The PDK used here is IHP SG13G2 with a modified .lib file: the timing, capacitance and power values were changed, while the .lef, .gds and wire RC files are unchanged. All results below are for the modified .lib, and differ from what the original PDK gives.

**config.mk**
```make
export PLATFORM = ihp-sg13g2
export DESIGN_NAME = melody_sequencer_flat
export DESIGN_NICKNAME = d
export VERILOG_FILES = /design/src/rtl/melody_pkg.sv /design/src/rtl/melody_if.sv /design/src/rtl/melody_rom.sv /design/src/rtl/melody_sequencer.sv /design/src/flat_wrapper.sv
export SDC_FILE = /design/constraint.sdc
export NUM_CORES = 1
export LEC_CHECK = 0
export ABC_AREA = 1
export BUFFER_PORTS_ARGS = -buffer_cell sg13g2_buf_4
export CAP_MARGIN = 30
export CORE_MARGIN = 25
export CORE_UTILIZATION = 45
export DETAILED_ROUTE_END_ITERATION = 7
export LIB_FILES = /design/modified/sg13g2_stdcell_typ_1p20V_25C.lib
export PLACE_DENSITY = 0.65
export SYNTH_ARGS = -nofsm -noshare
export SYNTH_HDL_FRONTEND = slang
export SYNTH_SLANG_ARGS = --single-unit
```
**constraint.sdc**
```tcl
create_clock -name clk -period 3.2 [get_ports clk]
set_input_delay 0.64 -clock clk [delete_from_list [all_inputs] [get_ports clk]]
set_output_delay 0.64 -clock clk [all_outputs]
set_load 0.01 [all_outputs]
```
**src/rtl/melody_pkg.sv**
```systemverilog
// rtl/melody_pkg.sv - shared types, field widths and pitch lookup for the melody sequencer
package melody_pkg;

    localparam int CODE_W  = 4;
    localparam int LEN_W   = 4;
    localparam int ENTRY_W = CODE_W + LEN_W;
    localparam int HZ_W    = 31;

    // Value hz holds after reset and until the first pitched note loads.
    localparam logic [HZ_W-1:0] HZ_RESET = 31'd440;

    typedef enum logic [1:0] {
        ST_IDLE = 2'd0,
        ST_NOTE = 2'd1,
        ST_GAP  = 2'd2
    } state_t;

    // One note table entry: pitch code in the upper nibble, length in ticks below.
    typedef struct packed {
        logic [CODE_W-1:0] code;
        logic [LEN_W-1:0]  len;
    } entry_t;

    // Pitch code to divider frequency. Code 0 is a rest and yields 0, which the
    // sequencer never drives onto hz.
    function automatic logic [HZ_W-1:0] code_to_hz(input logic [CODE_W-1:0] code);
        logic [HZ_W-1:0] hz;
        case (code)
            4'd1:    hz = 31'd262;
            4'd2:    hz = 31'd277;
            4'd3:    hz = 31'd294;
            4'd4:    hz = 31'd311;
            4'd5:    hz = 31'd330;
            4'd6:    hz = 31'd349;
            4'd7:    hz = 31'd370;
            4'd8:    hz = 31'd392;
            4'd9:    hz = 31'd415;
            4'd10:   hz = 31'd440;
            4'd11:   hz = 31'd466;
            4'd12:   hz = 31'd494;
            4'd13:   hz = 31'd523;
            4'd14:   hz = 31'd587;
            4'd15:   hz = 31'd659;
            default: hz = '0;
        endcase
        return hz;
    endfunction

endpackage

```
**src/rtl/melody_if.sv**
```systemverilog
// rtl/melody_if.sv - control and tone bundle between user controls and melody_sequencer
interface melody_if;
    import melody_pkg::*;

    logic            start;
    logic            stop;
    logic            loop_en;
    logic [HZ_W-1:0] hz;
    logic            tone_en;
    logic            busy;
    logic            done;

    modport master (
        output start, stop, loop_en,
        input  hz, tone_en, busy, done
    );

    modport slave (
        input  start, stop, loop_en,
        output hz, tone_en, busy, done
    );

endinterface

```
**src/rtl/melody_rom.sv**
```systemverilog
// rtl/melody_rom.sv - combinational note table, built-in song or parameter image
module melody_rom
    import melody_pkg::*;
#(
    parameter int                       DEPTH     = 32,
    parameter int                       AW        = (DEPTH > 1) ? $clog2(DEPTH) : 1,
    parameter bit                       USE_IMAGE = 1'b0,
    parameter logic [DEPTH*ENTRY_W-1:0] IMAGE     = '0
) (
    input  logic [AW-1:0] addr,
    output entry_t        entry
);

    logic [ENTRY_W-1:0] image_mem [DEPTH];
    logic [ENTRY_W-1:0] song_entry;

    // Entry i of the image lives at bits [i*ENTRY_W +: ENTRY_W].
    for (genvar i = 0; i < DEPTH; i++) begin : g_img
        assign image_mem[i] = IMAGE[i*ENTRY_W +: ENTRY_W];
    end

    // Built-in song: twinkle twinkle, first phrase, then end marker.
    always_comb begin
        case (int'(addr))
            0:       song_entry = 8'h12;
            1:       song_entry = 8'h12;
            2:       song_entry = 8'h82;
            3:       song_entry = 8'h82;
            4:       song_entry = 8'hA2;
            5:       song_entry = 8'hA2;
            6:       song_entry = 8'h84;
            7:       song_entry = 8'h62;
            8:       song_entry = 8'h62;
            9:       song_entry = 8'h52;
            10:      song_entry = 8'h52;
            11:      song_entry = 8'h32;
            12:      song_entry = 8'h32;
            13:      song_entry = 8'h14;
            default: song_entry = 8'h00;
        endcase
    end

    // Pick the parameter image when supplied, otherwise the built-in song.
    always_comb begin
        if (USE_IMAGE) begin
            entry = entry_t'(image_mem[addr]);
        end else begin
            entry = entry_t'(song_entry);
        end
    end

endmodule

```
**src/rtl/melody_sequencer.sv**
```systemverilog
// rtl/melody_sequencer.sv - steps the note table and drives hz/tone_en for the buzzer divider
module melody_sequencer
    import melody_pkg::*;
#(
    parameter int                       TICK_DIV      = 1_250_000,
    parameter int                       GAP_CYC       = 200_000,
    parameter int                       DEPTH         = 32,
    parameter bit                       ROM_USE_IMAGE = 1'b0,
    parameter logic [DEPTH*ENTRY_W-1:0] ROM_IMAGE     = '0
) (
    input  logic  clk,
    input  logic  rst_n,
    melody_if.slave bus
);

    localparam int AW = (DEPTH > 1)    ? $clog2(DEPTH)    : 1;
    localparam int TW = (TICK_DIV > 1) ? $clog2(TICK_DIV) : 1;
    localparam int GW = (GAP_CYC > 1)  ? $clog2(GAP_CYC)  : 1;

    state_t            state_q, next_state;
    logic [AW-1:0]     addr_q, addr_d;
    logic [TW-1:0]     tick_q, tick_d;
    logic [LEN_W-1:0]  len_q, len_d;
    logic [GW-1:0]     gap_q, gap_d;
    logic [HZ_W-1:0]   hz_q, hz_d;
    logic              tone_q, tone_d;
    logic              busy_q, busy_d;
    logic              done_q, done_d;

    entry_t            head_entry;
    entry_t            next_entry;
    entry_t            load_entry;
    logic              tick;
    logic              gap_end;
    logic              head_is_end;
    logic              next_is_end;
    logic              do_load;
    logic              load_head;
    logic              do_finish;

    // Entry 0 is always needed at start and at a loop restart, the following
    // entry at the end of every gap, so the table is read through two ports.
    melody_rom #(
        .DEPTH     (DEPTH),
        .AW        (AW),
        .USE_IMAGE (ROM_USE_IMAGE),
        .IMAGE     (ROM_IMAGE)
    ) u_rom_head (
        .addr  ('0),
        .entry (head_entry)
    );

    melody_rom #(
        .DEPTH     (DEPTH),
        .AW        (AW),
        .USE_IMAGE (ROM_USE_IMAGE),
        .IMAGE     (ROM_IMAGE)
    ) u_rom_next (
        .addr  (addr_q + 1'b1),
        .entry (next_entry)
    );

    assign tick        = (tick_q == TW'(TICK_DIV - 1));
    assign gap_end     = (gap_q == GW'(GAP_CYC - 1));
    assign head_is_end = (head_entry.len == '0);
    // Running off the last address counts as reaching the end marker.
    assign next_is_end = (addr_q == AW'(DEPTH - 1)) || (next_entry.len == '0);
    assign load_entry  = load_head ? head_entry : next_entry;

    // State register.
    always_ff @(posedge clk or negedge rst_n) begin
        if (!rst_n) begin
            state_q <= ST_IDLE;
        end else begin
            state_q <= next_state;
        end
    end

    // Next state plus load/finish decisions; stop overrides everything.
    always_comb begin
        next_state = state_q;
        do_load    = 1'b0;
        load_head  = 1'b0;
        do_finish  = 1'b0;
        case (state_q)
            ST_IDLE: begin
                if (bus.start) begin
                    if (head_is_end) begin
                        do_finish = 1'b1;
                    end else begin
                        do_load    = 1'b1;
                        load_head  = 1'b1;
                        next_state = ST_NOTE;
                    end
                end
            end
            ST_NOTE: begin
                if (tick && (len_q == LEN_W'(1))) begin
                    next_state = ST_GAP;
                end
            end
            ST_GAP: begin
                if (gap_end) begin
                    if (!next_is_end) begin
                        do_load    = 1'b1;
                        next_state = ST_NOTE;
                    end else if (bus.loop_en && !head_is_end) begin
                        do_load    = 1'b1;
                        load_head  = 1'b1;
                        next_state = ST_NOTE;
                    end else begin
                        do_finish  = 1'b1;
                        next_state = ST_IDLE;
                    end
                end
            end
            default: next_state = ST_IDLE;
        endcase
        if (bus.stop) begin
            next_state = ST_IDLE;
            do_load    = 1'b0;
            load_head  = 1'b0;
            do_finish  = 1'b0;
        end
    end

    // Next values of counters, address and the registered outputs.
    always_comb begin
        addr_d = addr_q;
        tick_d = tick_q;
        len_d  = len_q;
        gap_d  = gap_q;
        hz_d   = hz_q;
        tone_d = tone_q;
        busy_d = (next_state != ST_IDLE);
        done_d = do_finish;
        case (state_q)
            ST_NOTE: begin
                tick_d = tick ? '0 : tick_q + 1'b1;
                if (tick) begin
                    len_d = len_q - 1'b1;
                end
            end
            ST_GAP:  gap_d = gap_q + 1'b1;
            default: ;
        endcase
        if ((state_q == ST_NOTE) && (next_state == ST_GAP)) begin
            tone_d = 1'b0;
            gap_d  = '0;
        end
        if (do_load) begin
            addr_d = load_head ? '0 : addr_q + 1'b1;
            // A rest keeps the previous pitch so the divider never sees zero.
            if (load_entry.code != '0) begin
                hz_d = code_to_hz(load_entry.code);
            end
            tone_d = (load_entry.code != '0);
            len_d  = load_entry.len;
            tick_d = '0;
            gap_d  = '0;
        end
        if (next_state == ST_IDLE) begin
            addr_d = '0;
            tick_d = '0;
            len_d  = '0;
            gap_d  = '0;
            tone_d = 1'b0;
        end
    end

    // Datapath and output registers.
    always_ff @(posedge clk or negedge rst_n) begin
        if (!rst_n) begin
            addr_q <= '0;
            tick_q <= '0;
            len_q  <= '0;
            gap_q  <= '0;
            hz_q   <= HZ_RESET;
            tone_q <= 1'b0;
            busy_q <= 1'b0;
            done_q <= 1'b0;
        end else begin
            addr_q <= addr_d;
            tick_q <= tick_d;
            len_q  <= len_d;
            gap_q  <= gap_d;
            hz_q   <= hz_d;
            tone_q <= tone_d;
            busy_q <= busy_d;
            done_q <= done_d;
        end
    end

    assign bus.hz      = hz_q;
    assign bus.tone_en = tone_q;
    assign bus.busy    = busy_q;
    assign bus.done    = done_q;

endmodule
```
**src/flat_wrapper.sv**
```systemverilog
// flat-port wrapper written by rule: the top's interface ports become plain ports
module melody_sequencer_flat import melody_pkg::*;
#(
    parameter int                       TICK_DIV      = 1_250_000,
    parameter int                       GAP_CYC       = 200_000,
    parameter int                       DEPTH         = 32,
    parameter bit                       ROM_USE_IMAGE = 1'b0,
    parameter logic [DEPTH*ENTRY_W-1:0] ROM_IMAGE     = '0
)
  (clk, rst_n, bus_start, bus_stop, bus_loop_en, bus_hz, bus_tone_en, bus_busy, bus_done);
  melody_if bus_i ();
  input  logic clk;
  input  logic rst_n;
  input wire logic [$bits(bus_i.start)-1:0] bus_start;
  input wire logic [$bits(bus_i.stop)-1:0] bus_stop;
  input wire logic [$bits(bus_i.loop_en)-1:0] bus_loop_en;
  output wire logic [$bits(bus_i.hz)-1:0] bus_hz;
  output wire logic [$bits(bus_i.tone_en)-1:0] bus_tone_en;
  output wire logic [$bits(bus_i.busy)-1:0] bus_busy;
  output wire logic [$bits(bus_i.done)-1:0] bus_done;
  assign bus_i.start = bus_start;
  assign bus_i.stop = bus_stop;
  assign bus_i.loop_en = bus_loop_en;
  assign bus_hz = bus_i.hz;
  assign bus_tone_en = bus_i.tone_en;
  assign bus_busy = bus_i.busy;
  assign bus_done = bus_i.done;
  melody_sequencer #(.TICK_DIV(TICK_DIV), .GAP_CYC(GAP_CYC), .DEPTH(DEPTH), .ROM_USE_IMAGE(ROM_USE_IMAGE), .ROM_IMAGE(ROM_IMAGE)) u_core (.clk(clk), .rst_n(rst_n), .bus(bus_i));
endmodule
```
**ihp-sg13g2_excerpts/config.mk**
```make
# Some lines of ihp-sg13g2/config.mk
# A value set with ?= is a default, which the design's own settings replace.
export DONT_USE_CELLS += \
sg13g2_lgcp_1 \
sg13g2_sighold \
sg13g2_slgcp_1 \
sg13g2_dfrbp_2
export MIN_ROUTING_LAYER    ?= Metal2
export MAX_ROUTING_LAYER    ?= Metal5
```
**ihp-sg13g2_excerpts/tech.lef**
```lef
# Some lines of ihp-sg13g2/lef/sg13g2_tech.lef
LAYER Metal1
  TYPE ROUTING ;
  DIRECTION HORIZONTAL ;
  PITCH 0.42 ;
  WIDTH 0.16 ;
END Metal1
LAYER Metal2
  TYPE ROUTING ;
  DIRECTION VERTICAL ;
  PITCH 0.48 ;
  WIDTH 0.20 ;
END Metal2
LAYER Metal3
  TYPE ROUTING ;
  DIRECTION HORIZONTAL ;
  PITCH 0.42 ;
  WIDTH 0.20 ;
END Metal3
LAYER Metal4
  TYPE ROUTING ;
  DIRECTION VERTICAL ;
  PITCH 0.48 ;
  WIDTH 0.20 ;
END Metal4
LAYER Metal5
  TYPE ROUTING ;
  DIRECTION HORIZONTAL ;
  PITCH 0.42 ;
  WIDTH 0.20 ;
END Metal5
# Some lines of ihp-sg13g2/lef/sg13g2_stdcell.lef
SITE CoreSite
  CLASS CORE ;
  SIZE 0.48 BY 3.78 ;
END CoreSite
```
**ihp-sg13g2_excerpts/setRC.tcl**
```tcl
# Some lines of ihp-sg13g2/setRC.tcl
# kohm/um and pF/um, for estimates until the routed wires are extracted.
set_layer_rc -layer Metal2 -resistance 2.53519E-03 -capacitance 1.69121E-04
set_layer_rc -layer Metal3 -resistance 1.54329E-03 -capacitance 1.82832E-04
set_layer_rc -layer Metal4 -resistance 6.31424E-04 -capacitance 1.66454E-04
set_layer_rc -layer Metal5 -resistance 6.84051E-04 -capacitance 8.57431E-05
set_wire_rc -signal -resistance 2.07259E-03 -capacitance 1.73072E-04
set_wire_rc -clock -resistance 2.48603E-03 -capacitance 1.44812E-04
```
**ihp-sg13g2_excerpts/modified/cells.lib**
```liberty
/* modified .lib: these are not the original PDK's values */
/* An excerpt, not the whole library; the values are the modified ones that the flow read. Cells:
   for some kinds of gate, the type with the most instances after synthesis. It also covers part of
   the worst setup path after synthesis. Some of that path's arcs have their delay table, with only
   the index points near the path's slews and loads. Where several tables fit an arc's edges, the
   slowest sets its delay; tables that set no delay on this path are left out. Further tables are
   examples, with their first few index points only. Other cells, attributes and tables are omitted.
   */
/* /design/modified/sg13g2_stdcell_typ_1p20V_25C.lib (modified) */
library (sg13g2_stdcell_typ_1p20V_25C) {
  delay_model : table_lookup;
  capacitive_load_unit (1,pf);
  leakage_power_unit : "1pW";
  time_unit : "1ns";
  voltage_unit : "1V";
  nom_voltage : 1.2;
  power_lut_template (POWER_7x7ds1) {
    variable_1 : input_transition_time;
    variable_2 : total_output_net_capacitance;
  }
  lu_table_template (TIMING_DELAY_7x7ds1) {
    variable_1 : input_net_transition;
    variable_2 : total_output_net_capacitance;
  }
  power_lut_template (passive_POWER_7x1ds1) {
    variable_1 : input_transition_time;
  }
  cell (sg13g2_a21oi_1) {
    area : 9.072;
    cell_leakage_power : 69.831;
    pin (Y) {
      direction : "output";
      function : "!((A1*A2)+B1)";
      timing () {
        related_pin : "A1";
        timing_sense : negative_unate;
        timing_type : combinational;
        cell_rise (TIMING_DELAY_7x7ds1) {
          index_1 ("0.0186, 0.0966, 0.174");
          index_2 ("0.001, 0.0234, 0.039");
          values ( \
            "0.0609833, 0.232314, 0.349357", \
            "0.0944421, 0.274511, 0.392105", \
            "0.112758, 0.309988, 0.429078" \
          );
        }
      }
    }
    pin (A1) {
      direction : "input";
      capacitance : 0.00316462;
    }
    pin (A2) {
      direction : "input";
      capacitance : 0.00320196;
    }
    pin (B1) {
      direction : "input";
      capacitance : 0.0030222;
    }
  }
  cell (sg13g2_and3_1) {
    area : 12.7008;
    cell_leakage_power : 118.796;
    pin (X) {
      direction : "output";
      function : "(A*B*C)";
      timing () {
        related_pin : "A";
        timing_sense : positive_unate;
        timing_type : combinational;
        cell_rise (TIMING_DELAY_7x7ds1) {
          index_1 ("0.0186, 0.0966, 0.174, 0.3294");
          index_2 ("0.001, 0.0234");
          values ( \
            "0.0800114, 0.147302", \
            "0.108313, 0.176058", \
            "0.128916, 0.198027", \
            "0.158824, 0.229996" \
          );
        }
      }
    }
    pin (A) {
      direction : "input";
      capacitance : 0.00266251;
    }
    pin (B) {
      direction : "input";
      capacitance : 0.00264013;
    }
    pin (C) {
      direction : "input";
      capacitance : 0.0026486;
    }
  }
  cell (sg13g2_buf_1) {
    area : 7.2576;
    cell_leakage_power : 114.73;
    pin (X) {
      direction : "output";
      function : "A";
    }
    pin (A) {
      direction : "input";
      capacitance : 0.00192388;
    }
  }
  cell (sg13g2_buf_8) {
    area : 23.5872;
    pin (X) {
      direction : "output";
      function : "A";
      timing () {
        related_pin : "A";
        timing_sense : positive_unate;
        timing_type : combinational;
        cell_rise (TIMING_DELAY_7x7ds1) {
          index_1 ("0.0186, 0.0966, 0.174, 0.3294");
          index_2 ("0.001, 0.1872");
          values ( \
            "0.0921862, 0.212373", \
            "0.15457, 0.276697", \
            "0.195155, 0.320522", \
            "0.253843, 0.386574" \
          );
        }
      }
    }
    pin (A) {
      direction : "input";
      capacitance : 0.00728091;
    }
  }
  cell (sg13g2_dfrbpq_1) {
    area : 48.9888;
    cell_leakage_power : 301.204;
    pin (Q) {
      direction : "output";
      function : "IQ";
      timing () {
        related_pin : "CLK";
        timing_sense : non_unate;
        timing_type : rising_edge;
        cell_rise (TIMING_DELAY_7x7ds1) {
          index_1 ("0.0186, 0.0966");
          index_2 ("0.001, 0.0234");
          values ( \
            "0.228216, 0.323472", \
            "0.283069, 0.379165" \
          );
        }
      }
    }
    pin (CLK) {
      direction : "input";
      capacitance : 0.00304665;
      internal_power () {
        rise_power (passive_POWER_7x1ds1) {
          index_1 ("0.0186, 0.0966, 0.174");
          values ( \
            "0.0153551, 0.0148181, 0.0148548" \
          );
        }
      }
    }
    pin (D) {
      direction : "input";
      capacitance : 0.00156158;
    }
    pin (RESET_B) {
      direction : "input";
      capacitance : 0.00559533;
    }
    ff (IQ,IQN) {
      clear : "RESET_B'";
      clocked_on : "CLK";
      next_state : "D";
    }
  }
  cell (sg13g2_inv_1) {
    area : 5.4432;
    cell_leakage_power : 47.8824;
    pin (Y) {
      direction : "output";
      function : "!(A)";
    }
    pin (A) {
      direction : "input";
      capacitance : 0.00272408;
    }
  }
  cell (sg13g2_inv_4) {
    area : 10.8864;
    pin (Y) {
      direction : "output";
      function : "!(A)";
      timing () {
        related_pin : "A";
        timing_sense : negative_unate;
        timing_type : combinational;
        cell_fall (TIMING_DELAY_7x7ds1) {
          index_1 ("0.0966, 0.174");
          index_2 ("0.001, 0.0936, 0.156");
          values ( \
            "0.0505289, 0.18593, 0.245794", \
            "0.0630956, 0.239571, 0.31026" \
          );
        }
      }
    }
    pin (A) {
      direction : "input";
      capacitance : 0.01066;
    }
  }
  cell (sg13g2_mux2_1) {
    area : 18.144;
    cell_leakage_power : 140.413;
    pin (X) {
      direction : "output";
      function : "(!S*A0)+(S*A1)";
      timing () {
        related_pin : "A0";
        timing_sense : positive_unate;
        timing_type : combinational;
        cell_rise (TIMING_DELAY_7x7ds1) {
          index_1 ("0.0186, 0.0966");
          index_2 ("0.001, 0.0234");
          values ( \
            "0.0824283, 0.156109", \
            "0.119481, 0.193509" \
          );
        }
      }
    }
    pin (A0) {
      direction : "input";
      capacitance : 0.00222444;
    }
    pin (A1) {
      direction : "input";
      capacitance : 0.00230769;
    }
    pin (S) {
      direction : "input";
      capacitance : 0.00404025;
    }
  }
  cell (sg13g2_nand2_1) {
    area : 7.2576;
    cell_leakage_power : 95.8698;
    pin (Y) {
      direction : "output";
      function : "!(A*B)";
    }
    pin (A) {
      direction : "input";
      capacitance : 0.0023376;
    }
    pin (B) {
      direction : "input";
      capacitance : 0.00241228;
    }
  }
  cell (sg13g2_nand2_2) {
    area : 10.8864;
    pin (Y) {
      direction : "output";
      function : "!(A*B)";
      timing () {
        related_pin : "A";
        timing_sense : negative_unate;
        timing_type : combinational;
        cell_rise (TIMING_DELAY_7x7ds1) {
          index_1 ("0.0186, 0.0966");
          index_2 ("0.001, 0.0468");
          values ( \
            "0.0304628, 0.129173", \
            "0.0580681, 0.192734" \
          );
        }
      }
    }
    pin (A) {
      direction : "input";
      capacitance : 0.00452921;
    }
    pin (B) {
      direction : "input";
      capacitance : 0.00462764;
    }
  }
  cell (sg13g2_nor2_1) {
    area : 7.2576;
    cell_leakage_power : 52.2418;
    pin (Y) {
      direction : "output";
      function : "!(A+B)";
      internal_power () {
        related_pin : "B";
        rise_power (POWER_7x7ds1) {
          index_1 ("0.0186, 0.0966, 0.174");
          index_2 ("0.001, 0.0234, 0.039");
          values ( \
            "0.00339231, 0.0040268, 0.00403061", \
            "0.00326562, 0.00364214, 0.00369608", \
            "0.00349964, 0.00360855, 0.00363746" \
          );
        }
      }
    }
    pin (A) {
      direction : "input";
      capacitance : 0.00249336;
    }
    pin (B) {
      direction : "input";
      capacitance : 0.00239363;
    }
  }
  cell (sg13g2_nor2_2) {
    area : 10.8864;
    pin (Y) {
      direction : "output";
      function : "!(A+B)";
      timing () {
        related_pin : "B";
        timing_sense : negative_unate;
        timing_type : combinational;
        cell_rise (TIMING_DELAY_7x7ds1) {
          index_1 ("0.0186, 0.0966");
          index_2 ("0.001, 0.0234, 0.039");
          values ( \
            "0.041311, 0.132092, 0.192817", \
            "0.0686079, 0.177212, 0.2393" \
          );
        }
      }
    }
    pin (A) {
      direction : "input";
      capacitance : 0.00475872;
    }
    pin (B) {
      direction : "input";
      capacitance : 0.00459554;
    }
  }
  cell (sg13g2_o21ai_1) {
    area : 9.072;
    cell_leakage_power : 89.9144;
    pin (Y) {
      direction : "output";
      function : "!((A1+A2)*B1)";
      timing () {
        related_pin : "B1";
        timing_sense : negative_unate;
        timing_type : combinational;
        when : "(!A1 * A2)";
        cell_rise (TIMING_DELAY_7x7ds1) {
          index_1 ("0.0186, 0.0966");
          index_2 ("0.001, 0.0234");
          values ( \
            "0.027784, 0.110095", \
            "0.0529915, 0.156091" \
          );
        }
      }
      internal_power () {
        related_pin : "B1";
        rise_power (POWER_7x7ds1) {
          index_1 ("0.0186, 0.0966, 0.174");
          index_2 ("0.001, 0.0234");
          values ( \
            "0.0024166, 0.00314943", \
            "0.00219775, 0.00281263", \
            "0.00240933, 0.00260621" \
          );
        }
      }
    }
    pin (A1) {
      direction : "input";
      capacitance : 0.00286582;
    }
    pin (A2) {
      direction : "input";
      capacitance : 0.00283951;
    }
    pin (B1) {
      direction : "input";
      capacitance : 0.00272819;
    }
  }
  cell (sg13g2_or2_1) {
    area : 9.072;
    cell_leakage_power : 70.0859;
    pin (X) {
      direction : "output";
      function : "(A+B)";
      timing () {
        related_pin : "A";
        timing_sense : positive_unate;
        timing_type : combinational;
        cell_rise (TIMING_DELAY_7x7ds1) {
          index_1 ("0.0186, 0.0966, 0.174");
          index_2 ("0.001, 0.0234");
          values ( \
            "0.079477, 0.172501", \
            "0.131878, 0.225639", \
            "0.165671, 0.260658" \
          );
        }
      }
    }
    pin (A) {
      direction : "input";
      capacitance : 0.00224656;
    }
    pin (B) {
      direction : "input";
      capacitance : 0.00209038;
    }
  }
  cell (sg13g2_tielo) {
    area : 7.2576;
    cell_leakage_power : 70.5746;
    pin (L_LO) {
      direction : "output";
      function : "0";
    }
  }
  cell (sg13g2_xnor2_1) {
    area : 14.5152;
    cell_leakage_power : 134.389;
    pin (Y) {
      direction : "output";
      function : "!(A^B)";
      timing () {
        related_pin : "A";
        timing_sense : non_unate;
        timing_type : combinational;
        cell_rise (TIMING_DELAY_7x7ds1) {
          index_1 ("0.0186, 0.0966, 0.174");
          index_2 ("0.001, 0.0234, 0.039");
          values ( \
            "0.0598357, 0.205057, 0.303982", \
            "0.0901316, 0.240441, 0.339767", \
            "0.108952, 0.271004, 0.371187" \
          );
        }
      }
    }
    pin (A) {
      direction : "input";
      capacitance : 0.00517205;
    }
    pin (B) {
      direction : "input";
      capacitance : 0.00468125;
    }
  }
}
```
The following results are with the modified .lib, not the original.
; Word level (Yosys, flattened, before mapping)
; Memory sizes are Yosys's and may differ from the RTL's. A register that Yosys moved wholly into a read port is not among the register bits.
; Index checks and enable logic that the tools add are counted.
[op_classes]
add_sub_neg = 4
multipliers = 0
n_div = 0
n_lt_le_gt_ge = 0
n_eq_ne = 7
n_shift = 0
muxes = 46
bitwise_logic = 0
n_reduce_logical = 19
[op_table]
columns = operator, n
row1 = $mux W21, 4
row2 = $mux W18, 4
row3 = $add A21 B1 Y21 const B, 1
row4 = $eq A21 B21 Y1 const B, 1
row5 = $mux W1, 19
row6 = $add A18 B1 Y18 const B, 1
row7 = $eq A18 B18 Y1 const B, 1
row8 = $mux W4, 4
row9 = $mux W8, 2
row10 = $mux W5, 3
row11 = $mux W2, 6
row12 = $reduce_bool A3 Y1, 3
row13 = $logic_not A4 Y1, 2
row14 = $reduce_bool A4 Y1, 2
row15 = $pmux W1 S2, 3
row16 = $pmux W2 S3, 1
row17 = $add A5 B1 Y5 const B, 1
row18 = $eq A5 B5 Y1 const B, 1
row19 = $eq A2 B2 Y1 const B, 2
row20 = $eq A4 B1 Y1 const B, 1
row21 = $logic_not A2 Y1, 2
row22 = $reduce_and A2 Y1, 2
row23 = $reduce_bool A2 Y1, 2
row24 = $sub A4 B1 Y4 const B, 1
row25 = 4 further kinds, 7
[totals]
register_bits = 84
latch_bits = 0
ramBits = 0
rom_bits = 352
input_bits = 5
output_inout_bits = 34
word_cells = 88
memories = 3
[mem_list]
columns = name, words, word_bits, read_ports, rd_ports_with_merged_regs, wr, line_no
row1 = (name not given), 16, 10, 1, 1, 0, melody_pkg.sv:28  ; case (code)
row2 = (name not given), 16, 6, 1, 0, 0, melody_rom.sv:24  ; case (int'(addr))
row3 = (name not given), 16, 6, 1, 0, 0, melody_rom.sv:24

; Logic depth before layout (Yosys ltp)
; An unclocked memory read counts as a cell.
[logic_depth]
ltp_word = 14
ltp_mapped = 15
depth_no_buf = 14

; Modules after synthesis
; Synthesis repeated with hierarchy kept, for this count alone.
[hier_totals]
cells_unflattened = 535
area_unflattened_um2 = 7188.6
[modules_own_cells]
columns = module, instances, cells_each, area_each_um2, seq_area_each_um2
row1 = melody_sequencer, 1, 471, 6611.6, 3086.3
row2 = melody_rom (u_core.u_rom_next), 1, 32, 293.9, 0.0
row3 = melody_rom (u_core.u_rom_head), 1, 32, 283.0, 0.0

; Least setup slack after synthesis
; Ideal clock, no wire load.
[synth_timing]
kind = register to register
start = register u_core.tick_q[0]
end = register u_core.len_q[0]
setup_time_ps = 188
arrival_time_ps = 1924
required_time_ps = 3012
path_slack_ps = 1088
path_stages_with_launch = 16
n_path_buf = 2
synth_period_minus_slack_ps = 2112
cell_sequence = dfrbpq_1 nand2_2 nor2_2 nand2_2 nor4_2 and3_1 nand2_2 nand2_2 inv_4 o21ai_1 buf_8 nor2_2 nor2_2 buf_8 nand3_1 o21ai_1
[synth_between]
elab_chain_cells = 8
elab_cells_between_ends = 10
classes_between = eq/ne (1) / mux (4) / reduce/logical (5)
[synth_rtl]
columns = item, line_no
row1 = start: declaration, melody_sequencer.sv:22  ; logic [TW-1:0] tick_q, tick_d;
row2 = start signal: assignment, melody_sequencer.sv:184  ; tick_q <= tick_d;
row3 = $eq A21 B21 Y1 *, melody_sequencer.sv:63  ; assign tick = (tick_q == TW'(TICK_DIV - 1));
row4 = $logic_and A1 B1 Y1, melody_sequencer.sv:98  ; if (tick && (len_q == LEN_W'(1))) begin
row5 = $mux W2, melody_sequencer.sv:98
row6 = $pmux W2 S3, melody_sequencer.sv:85  ; case (state_q)
row7 = $mux W2, melody_sequencer.sv:119  ; if (bus.stop) begin
row8 = $logic_not A2 Y1, melody_sequencer.sv:162  ; if (next_state == ST_IDLE) begin
row9 = $reduce_bool A3 Y1 (no source line), -
row10 = $reduce_and A2 Y1 (no source line), -
row11 = end signal: assignment, melody_sequencer.sv:185  ; len_q <= len_d;
row12 = end: declaration, melody_sequencer.sv:23  ; logic [LEN_W-1:0] len_q, len_d;
; Mark *: on every way between the ends. The rest lies on a longest branch, timed or not.
; A chain may end at the register's enable or synchronous reset.

; Final worst setup path
[layout_timing]
start = register u_core.tick_q[0]
end = register u_core.len_q[3]
; The elaborated chain is that of the path after synthesis.

; Cells and area after synthesis, for the excerpt's cell types
[synth_cells_by_type]
columns = cell, n, total_area_um2
row1 = dfrbpq_1, 62, 3037.3
row2 = inv_1, 54, 293.9
row3 = nor2_1, 48, 348.4
row4 = nand2_1, 38, 275.8
row5 = o21ai_1, 35, 317.5
row6 = buf_1, 26, 188.7
row7 = a21oi_1, 20, 181.4
row8 = and3_1, 14, 177.8
row9 = xnor2_1, 12, 174.2
row10 = nor2_2, 6, 65.3
row11 = nand2_2, 5, 54.4
row12 = buf_8, 2, 47.2
row13 = or2_1, 2, 18.1
row14 = mux2_1, 1, 18.1
row15 = inv_4, 1, 10.9
row16 = tielo, 1, 7.3
row17 = other types (13), 78, 774.7
row18 = all cells, 405, 5991.1

; Cell delays on the worst setup path before layout
; Ideal clock, no wire load.
[synth_launch]
kind = register to register
launch_clock_arrival_ns = 0.0000
[synth_arcs]
columns = cell, arc, edges, in_slew_ns, fanout, load_cap_pF, arc_delay_ns
row1 = dfrbpq_1, CLK to Q, rise to rise, 0.0000, 4, 0.0131, 0.2666
row2 = nand2_2, A to Y, rise to fall, 0.0930, 3, 0.0098, 0.1054
row3 = nor2_2, B to Y, fall to rise, 0.0802, 2, 0.0070, 0.0908
row4 = nand2_2, A to Y, rise to fall, 0.0763, 3, 0.0095, 0.0965
row5 = nor4_2, D to Y, fall to rise, 0.0749, 1, 0.0027, 0.1195
row6 = and3_1, A to X, rise to rise, 0.1202, 2, 0.0093, 0.1399
row7 = nand2_2, A to Y, rise to fall, 0.0516, 2, 0.0071, 0.0764
row8 = nand2_2, A to Y, fall to rise, 0.0797, 10, 0.0367, 0.1509
row9 = inv_4, A to Y, rise to fall, 0.1366, 4, 0.0094, 0.0712
row10 = o21ai_1, A1 to Y, fall to rise, 0.0502, 1, 0.0074, 0.1310
row11 = buf_8, A to X, rise to rise, 0.1206, 8, 0.0219, 0.1810
row12 = nor2_2, B to Y, rise to fall, 0.0482, 3, 0.0091, 0.0530
row13 = nor2_2, B to Y, fall to rise, 0.0419, 4, 0.0150, 0.1095
row14 = buf_8, A to X, rise to rise, 0.1204, 10, 0.0266, 0.1840
row15 = nand3_1, A to Y, rise to fall, 0.0517, 1, 0.0026, 0.0971
row16 = o21ai_1, B1 to Y, fall to rise, 0.0833, 1, 0.0016, 0.0512
[synth_path_end]
arrival_time_ns = 1.9240
required_time_ns = 3.0121
path_slack_ns = 1.0881

The following results are with the modified .lib, not the original.
==> results_dict.tcl <==
set metrics [dict create \
    outcome "finished, violations left" \
    failed_checks "max-fanout violations" \
    grt_first_pass_wirelength_um 15900 \
    avgSynthCellArea_um2 14.8 \
    antenna_found_initial 0 \
    r2r-end "u_core.len_q[3]" \
    netlist_top_cells_count "62 x dfrbpq_1, 54 x inv_1, 48 x nor2_1, 38 x nand2_1, 35 x o21ai_1" \
    synth_top_area_cell "dfrbpq_1" \
    register_area_mm2 0.00304 \
    grt_pass1_vias 2672 \
    crit_cells 14 \
    dp_cells 438 \
    fin_skew_ns 0.00924 \
    max-cap-violations 0 \
    taps 0 \
    die_y_um 165 \
    dr.pass1.iters 4 \
    fin_setup_tns_ns 0 \
    r2r_start "u_core.tick_q[0]" \
    crit_required_ns 3.56 \
    clk_pin_slew_worst_paths_ns 0.06 \
    setup_violations 0 \
    cp-endpoint "u_core.len_q[3]" \
    holdWs_ns 0.411 \
    die_area_mm2 0.0274 \
    wirelength_um 9970 \
    cts_root_buffer "buf_4" \
    numCtsBuffers 17 \
    drive_gt1_share_pct 10.5 \
    final_hold_viol_count 0 \
    worstMarginPinSlew_ns 0.347 \
    htree_levels 4 \
    worstSkewPairLatency_ns 0.56 \
    fanout_violations 1 \
    syn-cell-area_mm2 0.00599 \
    cts_sinks 62 \
    slew_violations 0 \
    clk_path_buf_depth 2 \
    hpwl_um 7750 \
    regToRegSetupSlack_ns 0.56 \
    crit_fanout 8 \
    drc 0 \
    relSlewSlack_pct 86.2 \
    critPathLaunch "u_core.tick_q[0]" \
    p_leak_nw 483 \
    critPathBufInv 2 \
    vdd_drop_max_mv 8.54 \
    rsz0062_at_grt "no" \
    cts_tree "done" \
    ctsHoldBuffers 0 \
    ys_seq_area_share_pct 50.7 \
    critPathSlowestCell "dfrbpq_1" \
    start_kind "flip-flop" \
    pin_count 39 \
    nNetsFinal 462 \
    ff2ff_path_depth 14 \
    layout_min_cycle_time_ns 2.64 \
    postPlaceCellArea_mm2 0.00631 \
    n_antenna_cell 0 \
    multi_input_area_mm2 0.00239 \
    port_buffers 16 \
    p_per_area_mw_per_mm2 385 \
    stdcell_count 457 \
    synth_flop_cell "dfrbpq_1" \
    finalCritPeriodShare_pct 82.6 \
    grt_max_degree 17 \
    synth_top_area_share_pct 50.7 \
    synthTopCellsByArea "dfrbpq_1 51%, nor2_1 5.8%, o21ai_1 5.3%" \
    endpoint_kind "flip-flop" \
    vias 2605 \
    stdcell_area_mm2 0.00673 \
    die_w_um 165 \
    crit_chain "nand2_2 -> nor2_2 -> nand2_2 -> nor4_2 -> and3_1 -> nand2_2 -> nand2_2 -> inv_4 -> o21ai_1 -> nor2_2 -> nor2_2 -> buf_1 -> nand3_1 -> o21ai_1" \
    cts_resized 0 \
    fp-row-count 30 \
    area_delta_synth_final_pct 12.4 \
    yosys_warnings 1 \
    initial_core_util_pct 46.1 \
    cts_setup_buffers 0 \
    synthMostInstantiatedCell "dfrbpq_1" \
    gr-total-overflow 0 \
    crit_top_cell "nand2_2" \
    ys_types 29 \
    hp-class "input port to async pin" \
    crit_family "simple AND/OR/NAND/NOR gates" \
    max_stage_delay_ns 0.32 \
    gr-usage-all-layers_pct 5.25 \
    path_class "flip-flop to flip-flop" \
    wire_per_inst_um 21.8 \
    gp_congestion 0.492 \
    via_per_inst 5.70 \
    arrival_ns 3.00 \
    core_mm2 0.0130 \
    ant_nets 0 \
    ys_seq_elements 62 \
    synthCells 405 \
    drt_iter0_drc 158 \
    fmax_mhz 379 \
    nFillCells 741 \
]
==> flip-flops by register name, indices dropped and copies added, names as in the netlist, 2 cells and up <==
signal,flops
u_core.len_q,4
u_core.addr_q,5
u_core.tick_q,21
u_core.bus.hz,9
u_core.gap_q,18
u_core.state_q,2
==> routing by layer <==
layer,global-route usage (%),routed length [µm],share of wire (%),vias to the layer above
Metal2,13.3,5540,56,1149
Metal5,0,0,0,-
Metal4,0,124,1.2,0
Metal1,-,-,-,1420
Metal3,8.31,4310,43,36
==> cell type report <==
| class | count | area share [%] |
|---|---|---|
| Sequential cell | 62 | 45.1 |
| Multi-Input combinational cell | 257 | 35.5 |
| Clock buffer | 19 | 6.25 |
| Timing Repair Buffer | 42 | 6.25 |
| Inverter | 55 | 4.53 |
| Tie cell | 22 | 2.37 |
==> worst register-to-register path, stage delays in order, from the launching register on <==
cell and delay [ns]:
dfrbpq_1 0.32, nand2_2 0.13, nor2_2 0.10, nand2_2 0.12, nor4_2 0.15, and3_1 0.17
nand2_2 0.09, nand2_2 0.12, inv_4 0.10, o21ai_1 0.25, nor2_2 0.15, nor2_2 0.20
buf_1 0.32, nand3_1 0.16, o21ai_1 0.07
==> report_power, final <==
group	internal (W)	total (W)	switching, W
logic	0.0000723	0.000140	0.0000677
clock network	0.000743	0.000958	0.000214
registers	0.00149	0.00149	0.00000858
==> cell families (layout without fill, tap and decap cells) <==
group                     Yosys count  after routing  share of synthesized area (%)
buffers and inverters              85            116                           9.33
muxes                               1              1                          0.303
other                               1             22                          0.121
xor gates and xnor gates           15             15                           3.63
DFF                                62             62                           50.7
and+or+nand+nor                   180            180                           26.2
AOI/OAI and AO/OA                  61             61                           9.69
==> through the flow <==
stage | setup WS (ns) | utilization (%) | power [W]
after floorplan | 1.09 | - | 0.00161
after global placement | 0.529 | 48.5 | 0.00166
after detailed placement | 0.482 | 48.5 | 0.00166
after CTS | 0.539 | 51.7 | 0.00261
after global routing | 0.157 | 51.7 | 0.00266
final | 0.558 | 51.7 | 0.00259
==> cell usage in the layout (no fill, tap or decap), types with 10 or more instances in the layout <==
cell,synthesis,layout
dfrbpq_1,62,62
inv_1,54,54
nor2_1,48,48
nand2_1,38,38
o21ai_1,35,35
buf_1,26,26
tielo,1,22
nand3_1,20,20
a21oi_1,20,20
buf_4,0,19
nor3_1,17,17
buf_8,2,16
and3_1,14,14
xnor2_1,12,12
and2_1,10,10
==> worst min-delay path by stage <==
stage	endpoint	slack (ns)
6_report	u_core.tick_q[20]	0.41
4_1_cts	u_core.tick_q[20]	0.38
2_1_floorplan	u_core.gap_q[2]	0.38
5_1_grt	u_core.tick_q[20]	0.34
3_3_place_gp	u_core.gap_q[2]	0.40
3_5_place_dp	u_core.gap_q[2]	0.41
Note: power is estimated with default switching activity, not from simulation.
